File: config.mk
export PLATFORM = asap7
export DESIGN_NAME = cassette_rec_flat
export DESIGN_NICKNAME = d
export VERILOG_FILES = /design/src/rtl/cassette_rec_if.sv /design/src/rtl/cassette_rec.sv /design/src/flat_wrapper.sv
export SDC_FILE = /design/constraint.sdc
export NUM_CORES = 1
export LEC_CHECK = 0
export BUFFER_PORTS_ARGS = -buffer_cell BUFx4_ASAP7_75t_R
export CAP_MARGIN = 20
export CORE_MARGIN = 1.2
export CORE_UTILIZATION = 48
export CORNER = TC
export CTS_CLUSTER_SIZE = 28
export DETAILED_ROUTE_END_ITERATION = 6
export GPL_TIMING_DRIVEN = 0
export PLACE_DENSITY = 0.67
export SLEW_MARGIN = 25
export SYNTH_ARGS = -nofsm -noshare
export SYNTH_HDL_FRONTEND = slang
export SYNTH_SLANG_ARGS = --single-unit
File: constraint.sdc
# times in ps, capacitances in fF
create_clock -name clk -period 740 [get_ports clk]
set_clock_uncertainty 15 [all_clocks]
set_input_delay 37 -clock clk [delete_from_list [all_inputs] [get_ports clk]]
set_output_delay 37 -clock clk [all_outputs]
set_load 2 [all_outputs]
File: src/rtl/cassette_rec_if.sv
// rtl/cassette_rec_if.sv - SDRAM write port between the cassette recorder and the tape image memory
interface cassette_rec_if;
    logic [20:0] sdram_addr;
    logic [7:0]  sdram_data;
    logic        sdram_wr;
    logic        sdram_available;
    logic        sdram_ready;

    modport master (
        output sdram_addr, sdram_data, sdram_wr,
        input  sdram_available, sdram_ready
    );

    modport slave (
        input  sdram_addr, sdram_data, sdram_wr,
        output sdram_available, sdram_ready
    );
endinterface

File: src/rtl/cassette_rec.sv
// rtl/cassette_rec.sv - FSK cassette-out decoder writing bytes into the SDRAM tape image
// Optional half-period glitch filter: CASREC_GLITCH_FILTER_EN
module cassette_rec #(
    parameter int THRESH    = 6711,
    parameter int TIMEOUT   = 20000,
    parameter int MIN_PULSE = 1000,
    parameter int CNT_W     = 16
) (
    input  logic               clk,
    input  logic               reset,
    input  logic               record,
    input  logic               rewind,
    input  logic               din,
    output logic [2:0]         status,
    cassette_rec_if.master     bus
);
`ifdef CASREC_GLITCH_FILTER_EN
    localparam bit GLITCH_EN = 1'b1;
`else
    localparam bit GLITCH_EN = 1'b0;
`endif
    localparam logic [CNT_W-1:0] THRESH_C  = CNT_W'(THRESH);
    localparam logic [CNT_W-1:0] TIMEOUT_C = CNT_W'(TIMEOUT);
    localparam logic [CNT_W-1:0] MIN_C     = CNT_W'(MIN_PULSE);

    typedef enum logic [1:0] {HUNT, DATA, STOP} frame_t;
    typedef enum logic [1:0] {W_IDLE, W_AVAIL, W_READY} wstate_t;

    logic             din_s1, din_s2, din_d;
    logic [CNT_W-1:0] cnt;
    logic             rec_q, rew_q, avail_q, ready_q;
    logic             run_long, bit_valid, bit_val;
    logic [2:0]       run_cnt;
    frame_t           fstate;
    logic [7:0]       shreg, push_data;
    logic [2:0]       bit_idx;
    logic             push;
    logic [7:0]       mem [4];
    logic [1:0]       wr_ptr, rd_ptr;
    logic [2:0]       count;
    wstate_t          wstate;
    logic             overflow, rew_pend, wr_r;
    logic [20:0]      addr_r;
    logic [7:0]       data_r;

    logic edge_raw, edge_ok, is_long, timeout, dec_run, rew_ok;
    logic avail_rise, ready_rise, pop, do_push;

    always_comb begin
        edge_raw   = din_s2 ^ din_d;
        // A filtered edge neither clears the counter nor produces a symbol.
        edge_ok    = edge_raw && (!GLITCH_EN || cnt >= MIN_C);
        is_long    = cnt >= THRESH_C;
        timeout    = !edge_ok && cnt == TIMEOUT_C;
        dec_run    = record && rec_q;
        rew_ok     = rewind && !rew_q && !rec_q;
        avail_rise = bus.sdram_available && !avail_q;
        ready_rise = bus.sdram_ready && !ready_q;
        pop        = wstate == W_READY && ready_rise && !rew_pend;
        do_push    = push && (count != 3'd4 || pop);
    end

    always_ff @(posedge clk) begin
        if (reset) begin
            din_s1 <= 1'b0; din_s2 <= 1'b0; din_d <= 1'b0;
            cnt <= '0;
            rec_q <= 1'b0; rew_q <= 1'b0; avail_q <= 1'b0; ready_q <= 1'b0;
        end else begin
            din_s1  <= din;
            din_s2  <= din_s1;
            din_d   <= din_s2;
            rec_q   <= record;
            rew_q   <= rewind;
            avail_q <= bus.sdram_available;
            ready_q <= bus.sdram_ready;
            if (edge_ok)
                cnt <= '0;
            else if (cnt != '1)
                cnt <= cnt + 1'b1;
        end
    end

    // Symbol run decoder: 2 long halves -> 0, 4 short halves -> 1.
    always_ff @(posedge clk) begin
        if (reset || !dec_run || timeout) begin
            run_cnt <= '0; run_long <= 1'b0; bit_valid <= 1'b0; bit_val <= 1'b0;
        end else begin
            bit_valid <= 1'b0;
            if (edge_ok) begin
                if (run_cnt != 3'd0 && run_long != is_long) begin
                    run_cnt  <= 3'd1;
                    run_long <= is_long;
                end else if (is_long && run_cnt == 3'd1) begin
                    bit_valid <= 1'b1; bit_val <= 1'b0; run_cnt <= '0;
                end else if (!is_long && run_cnt == 3'd3) begin
                    bit_valid <= 1'b1; bit_val <= 1'b1; run_cnt <= '0;
                end else begin
                    run_cnt  <= run_cnt + 3'd1;
                    run_long <= is_long;
                end
            end
        end
    end

    always_ff @(posedge clk) begin
        if (reset || !dec_run || timeout) begin
            fstate <= HUNT; bit_idx <= '0; push <= 1'b0;
            if (reset) begin
                shreg <= '0; push_data <= '0;
            end
        end else begin
            push <= 1'b0;
            if (bit_valid) begin
                unique case (fstate)
                    HUNT: if (!bit_val) begin
                        fstate  <= DATA;
                        bit_idx <= '0;
                    end
                    DATA: begin
                        shreg   <= {bit_val, shreg[7:1]};
                        bit_idx <= bit_idx + 3'd1;
                        if (bit_idx == 3'd7) fstate <= STOP;
                    end
                    default: begin
                        // A 0 stop bit doubles as the start bit of the next frame.
                        if (bit_val) begin
                            push      <= 1'b1;
                            push_data <= shreg;
                            fstate    <= HUNT;
                        end else begin
                            fstate  <= DATA;
                            bit_idx <= '0;
                        end
                    end
                endcase
            end
        end
    end

    always_ff @(posedge clk) begin
        if (do_push && !rew_ok) mem[wr_ptr] <= push_data;
    end

    always_ff @(posedge clk) begin
        if (reset) begin
            wr_ptr <= '0; rd_ptr <= '0; count <= '0; overflow <= 1'b0;
            wstate <= W_IDLE; wr_r <= 1'b0; addr_r <= '0; data_r <= '0; rew_pend <= 1'b0;
        end else begin
            if (rew_ok) begin
                wr_ptr <= '0; rd_ptr <= '0; count <= '0; overflow <= 1'b0;
            end else begin
                if (do_push) wr_ptr <= wr_ptr + 2'd1;
                if (push && !do_push) overflow <= 1'b1;
                if (pop) rd_ptr <= rd_ptr + 2'd1;
                unique case ({do_push, pop})
                    2'b10:   count <= count + 3'd1;
                    2'b01:   count <= count - 3'd1;
                    default: ;
                endcase
            end
            if (wstate != W_READY && count != 3'd0) data_r <= mem[rd_ptr];
            unique case (wstate)
                W_IDLE: begin
                    if (rew_ok) addr_r <= '0;
                    else if (count != 3'd0) wstate <= W_AVAIL;
                end
                W_AVAIL: begin
                    if (rew_ok) begin
                        addr_r <= '0;
                        wstate <= W_IDLE;
                    end else if (avail_rise) begin
                        wr_r   <= 1'b1;
                        wstate <= W_READY;
                    end
                end
                default: begin
                    if (rew_ok) rew_pend <= 1'b1;
                    if (ready_rise) begin
                        wr_r     <= 1'b0;
                        addr_r   <= (rew_pend || rew_ok) ? 21'd0 : addr_r + 21'd1;
                        rew_pend <= 1'b0;
                        wstate   <= W_IDLE;
                    end
                end
            endcase
        end
    end

    assign bus.sdram_addr = addr_r;
    assign bus.sdram_data = data_r;
    assign bus.sdram_wr   = wr_r;
    assign status         = {overflow, wstate != W_IDLE, rec_q};
endmodule
File: src/flat_wrapper.sv
// flat-port wrapper written by rule: the top's interface ports become plain ports
module cassette_rec_flat 
#(
    parameter int THRESH    = 6711,
    parameter int TIMEOUT   = 20000,
    parameter int MIN_PULSE = 1000,
    parameter int CNT_W     = 16
)
  (clk, reset, record, rewind, din, status, bus_sdram_addr, bus_sdram_data, bus_sdram_wr, bus_sdram_available, bus_sdram_ready);
  cassette_rec_if bus_i ();
  input  logic clk;
  input  logic reset;
  input  logic record;
  input  logic rewind;
  input  logic din;
  output logic [2:0] status;
  output wire logic [$bits(bus_i.sdram_addr)-1:0] bus_sdram_addr;
  output wire logic [$bits(bus_i.sdram_data)-1:0] bus_sdram_data;
  output wire logic [$bits(bus_i.sdram_wr)-1:0] bus_sdram_wr;
  input wire logic [$bits(bus_i.sdram_available)-1:0] bus_sdram_available;
  input wire logic [$bits(bus_i.sdram_ready)-1:0] bus_sdram_ready;
  assign bus_sdram_addr = bus_i.sdram_addr;
  assign bus_sdram_data = bus_i.sdram_data;
  assign bus_sdram_wr = bus_i.sdram_wr;
  assign bus_i.sdram_available = bus_sdram_available;
  assign bus_i.sdram_ready = bus_sdram_ready;
  cassette_rec #(.THRESH(THRESH), .TIMEOUT(TIMEOUT), .MIN_PULSE(MIN_PULSE), .CNT_W(CNT_W)) u_core (.clk(clk), .reset(reset), .record(record), .rewind(rewind), .din(din), .status(status), .bus(bus_i));
endmodule
=== Yosys cells after proc, flatten, opt, wreduce, memory -nomap -nowiden ===
Memories as Yosys holds them, arrays and structs flattened. A register that Yosys moved wholly into a read port is not among the register bits.
Cells that the tools add are included.

* Memories kept: 1
* Word-level logic and storage cells: 170
* Memory bits (writable): 32
* Input bits: 7
* Register bits: 84
* Output and inout bits: 33

* $lt $le $gt $ge: 1
* Add/subtract/negate cells: 8
* Eq/ne operators: 26
* Reduce and logical (&&, ||, !) cells: 59
* Bitwise gates (word level): 6
* Multiplexer cells: 44

{| class="wikitable"
|+ Memories
! memory !! words !! bits a word !! read ports !! clocked after memory_dff !! wr ports !! RTL line !! RTL
|-
| u_core.mem || 4 || 8 || 1 || 1 || 1 || cassette_rec.sv:38 || <nowiki>logic [7:0] mem [4];</nowiki>
|}

{| class="wikitable"
|+ Operator list
! operator !! count
|-
| 21-bit two-way mux || 4
|-
| 8-bit two-way mux || 8
|-
| 21-bit by 1-bit adder with 21-bit output, second input constant || 1
|-
| 2-bit nonzero test || 9
|-
| 16-bit by 1-bit adder with 16-bit output, second input constant || 1
|-
| 16-bit by 15-bit == test with 1-bit output, second input constant || 1
|-
| 16-bit by 13-bit greater-or-equal comparator with 1-bit output, second input constant || 1
|-
| 1-bit two-way mux || 16
|-
| 16-bit inequality test, second input constant || 1
|-
| 1-bit logical AND || 15
|-
| 3-bit two-way mux || 5
|-
| 2-bit two-way mux || 7
|-
| 2-bit by 1-bit inequality test with 1-bit output, second input constant || 7
|-
| 2-bit inequality test, second input constant || 6
|-
| 3-bit AND reduction || 4
|-
| 4-bit AND reduction || 3
|-
| 1-bit zero test || 10
|-
| 3-bit by 1-bit adder with 3-bit output, second input constant || 3
|-
| 3-bit nonzero test || 3
|-
| 2-bit one-hot mux with 2 select lines || 2
|-
| 2-bit OR reduction || 4
|-
| 2-bit by 1-bit == test with 1-bit output, second input constant || 3
|-
| 3-bit one-hot mux with 2 select lines || 1
|-
| 2-bit AND reduction || 3
|-
| other kinds (16) || 26
|}

=== Longest topological paths before layout ===
* Depth after elaboration: 9
* Depth in mapped cells: 8
* Depth with buffers taken out: 5

=== Worst setup path before layout ===
Ideal clock, no wire load.

* Kind: register to register
* From: register u_core.addr_r[8] (netlist: u_core.bus.sdram_addr[8])
* To: register u_core.addr_r[19] (netlist: u_core.bus.sdram_addr[19])
* Slack: 412.6 ps
* Cell stages (with the launch flop): 6
* Path buffers: 0
* Arrival time: 295.1 ps
* Setup time: 17.3 ps
* Period minus slack after synthesis: 327.4 ps
* Data required time: 707.7 ps
* Cells stage by stage: DFFHQNx1 > OR5x1 > OR5x1 > OR5x1 > XNOR2x2 > AND2x2

* Word-level cells in the longest chain between the ends: 4

{| class="wikitable"
|+ RTL lines
! what !! RTL line !! RTL
|-
| from (decl) || cassette_rec.sv:43 || <nowiki>logic [20:0] addr_r;</nowiki>
|-
| from (signal assigned) || cassette_rec.sv:180 || <nowiki>addr_r <= (rew_pend || rew_ok) ? 21'd0 : addr_r + 21'd1;</nowiki>
|-
| 21-bit by 1-bit adder with 21-bit output || cassette_rec.sv:180 ||
|-
| 21-bit two-way mux || cassette_rec.sv:180 ||
|-
| 21-bit two-way mux || cassette_rec.sv:178 || <nowiki>if (ready_rise) begin</nowiki>
|-
| 21-bit two-way mux || -- ||
|}

Every way passes these cells. The select of a mux whose other input is x is not followed.
A chain may end at the register's enable or synchronous reset.

=== Worst setup path after layout ===
* From: register u_core.addr_r[2] (netlist: u_core.bus.sdram_addr[2])
* To: register u_core.addr_r[20] (netlist: u_core.bus.sdram_addr[20])

The elaborated chain is that of the path after synthesis.

==> run metrics <==
status=finished, final reports clean; Worst Setup Path Type=flop to flop; die area=254.9 um2; critical-path maximum fanout=8; Sw Pwr=0.00008695 W; TritonCTS clock tree=done; initial core utilization=49.46%; clk buf depth=2; drt pass-1 iters=4; Ys Warns=1; Hold Crit Class=input pin to flop; flops & latches, synth=124; cell area after layout=101.1 um2; max_cap viols=0; largest net degree at the start of global routing=17; Worst-Margin Slew=120.9 ps; DPL Wire Length=1183 um; vias in the first global route=5,932; Max Fclk=2858 MHz; DRT iter0 DRCs=181; Worst VDD drop=1740 uV; global-route wire length before repair=2735 um; Area contributors post-synth=DFFHQNx1 (41%), OA211x2 (5.7%), AOI21x1 (5.4%); Tmin final=349.9 ps; Pwr Density=4074 mW/mm2; Combinational Power Share=3.2%; FF-to-FF setup slack=390 ps; antenna cells=0; Final nets=769; Max H-tree Level=4; clk sinks=124; Synth Instances=688; mapped cell area=88.34 um2; post-synthesis cell type count=31; post-synth net total=695; GP Congestion=0.5475; DRC violations left=0; via/cell ratio=7.305; internal power=0.0003246 W; CP endpoint kind=flop; fill count=931; Area after DPL=95.08 um2; Core ar.=178.6 um2; Final TNS setup=0 ps; CP arrival=412 ps; Ports=40; RSZ-0062 raised after global routing=no; Critical Path RT=802 ps; Die Ht=15.97 um; clock share of power=47.9%; syn_area_per_cell=0.1284 um2; global route overflow=0; Synth top cells by count=DFFHQNx1 (124), INVx1 (103), AND4x1 (43), OA211x2 (43), AOI21x1 (41); FP Rows=49; CTS root buffer=BUFx4; port bufs=38; Slew Viols, Final=0; Flop pwr share=48.9%; ANT nets after route=0; Synth top area share=40.93%; Startpoint Class=flop; period utilisation layout=47.28%; post-synth top area cell=DFFHQNx1; CTS Buf Count=17; later-pin clock latency in the skew report=83 ps; total power=0.0004117 W; via count=6,370; Sw Share=21.12%; drt total wl=1616 um; die width=15.97 um; static leakage=102.5 nW; Slew Limit Headroom=62.21%; post-synthesis async set-or-reset flop share=0%; DR WL/cell=1.853 um; top_reg_cell synth=DFFHQNx1; all-layer global routing usage=7.849%; most frequent cell after synthesis=DFFHQNx1; Final Hold Viols=0; share of post-route cells with drive strength above 1=30.75%; Seq/Total Area, Yosys=40.93%; Synth-to-Final Area Change=14.39%; final setup vio count=0; Clk pin slew, worst setup/hold paths=14 ps; Post CTS Setup Buffer Count=0
## flip-flops by register name, summed over array words and instances, names as in the netlist, 2 cells and up
signal,cells
u_core.mem,32
u_core.bus.sdram_addr,21
u_core.cnt,16
u_core.bus.sdram_data,8
u_core.push_data,8
u_core.shreg,8
u_core.bit_idx,3
u_core.count,3
u_core.run_cnt,3
u_core.fstate,2
u_core.rd_ptr,2
u_core.wr_ptr,2
u_core.wstate,2
## critical path, stage by stage, from the launching register on
cell      delay [ps]
DFFHQNx1          62
OR4x1             64
OR5x1             69
OR5x1             66
OA211x2           40
AO21x2            26
## through the flow
stage	util (%)	hold WS (ps)	instances	setup WS, ps
2_1_floorplan	-	28.05	688	412.6
3_3_place_gp	53.23	34.71	824	397.5
3_5_place_dp	53.23	34.88	824	396.3
4_1_cts	56.54	0.4020	871	392.2
5_1_grt	56.58	0.4754	872	382.7
6_report	56.58	5.756	872	390.1
## final cells by class
class | count | area, um2 | area share [%]
timing repair buffer | 55 | 5.118 | 5.064
multi-input combinational | 417 | 44.21 | 43.75
clock buffer | 26 | 4.374 | 4.328
sequential | 124 | 36.16 | 35.78
tap | 98 | 2.858 | 2.828
buffer | 44 | 3.470 | 3.434
clock inverter | 5 | 0.3645 | 0.3607
inverter | 103 | 4.505 | 4.458
## repair_timing
item | in CTS | in global routing
hold buffers | 16 | 1
gates resized for setup | 0 | 0
endpoints found under the setup margin | 0 | 0
hold endpoints to repair | 13 | 1
## power groups by stage
stage	clock (W)	combinational (W)	sequential, W
global route	0.000207	0.0000139	0.000201
detailed placement	0	0.0000116	0.000207
global placement	0	0.0000116	0.000207
finish	0.000197	0.0000132	0.000201
CTS	0.000199	0.0000131	0.000201
floorplan	0	0.00000905	0.000207
## cell families (layout without fill, tap and decap cells)
kind of cell | count (synthesis) | in the layout | synth area share (%)
AND/OR/NAND/NOR | 233 | 233 | 25.04
buffers and inverters | 147 | 233 | 9.028
XOR/XNOR | 14 | 14 | 2.542
AO/OA/AOI/OAI | 170 | 170 | 22.46
flip-flops | 124 | 124 | 40.93
## worst paths after layout
kind / from / end / depth (start not counted)
worst min register to register: u_core.din_s1 / u_core.din_s2 / 1
worst max-delay path: u_core.bus.sdram_addr[2] / u_core.bus.sdram_addr[20] / 5
worst max register to register: u_core.bus.sdram_addr[2] / u_core.bus.sdram_addr[20] / 5
worst min-delay path: rewind / u_core.rew_q / 4
## layout by cell type (no fill, tap or decap), drive strengths merged
cell type  instances
BUF              125
DFFHQN           124
INV              108
AND4              43
OA211             43
AOI21             41
NAND2             39
OR3               34
AND2              30
AND3              30
OR4               25
OAI21             19
AO32              18
OAI22             17
AO21              16
XNOR2             13
OA21              13
NOR2              11
OR5               10
OR2                4
NOR3               3
NAND3              2
AND5               2
XOR2               1
AO211              1
AO22               1
AO221              1
## metal layers
metal	vias up	part of all wire (%)	track usage [%]	wire length (um)
M7	-	0	0	0
M6	0	0	0	0
M5	0	1.9	1.754	30
M4	43	5.5	2.485	89
M3	245	53	16.42	851
M2	3496	40	17.28	644
M1	2586	-	-	-
Power figures use the tool's default switching activity.
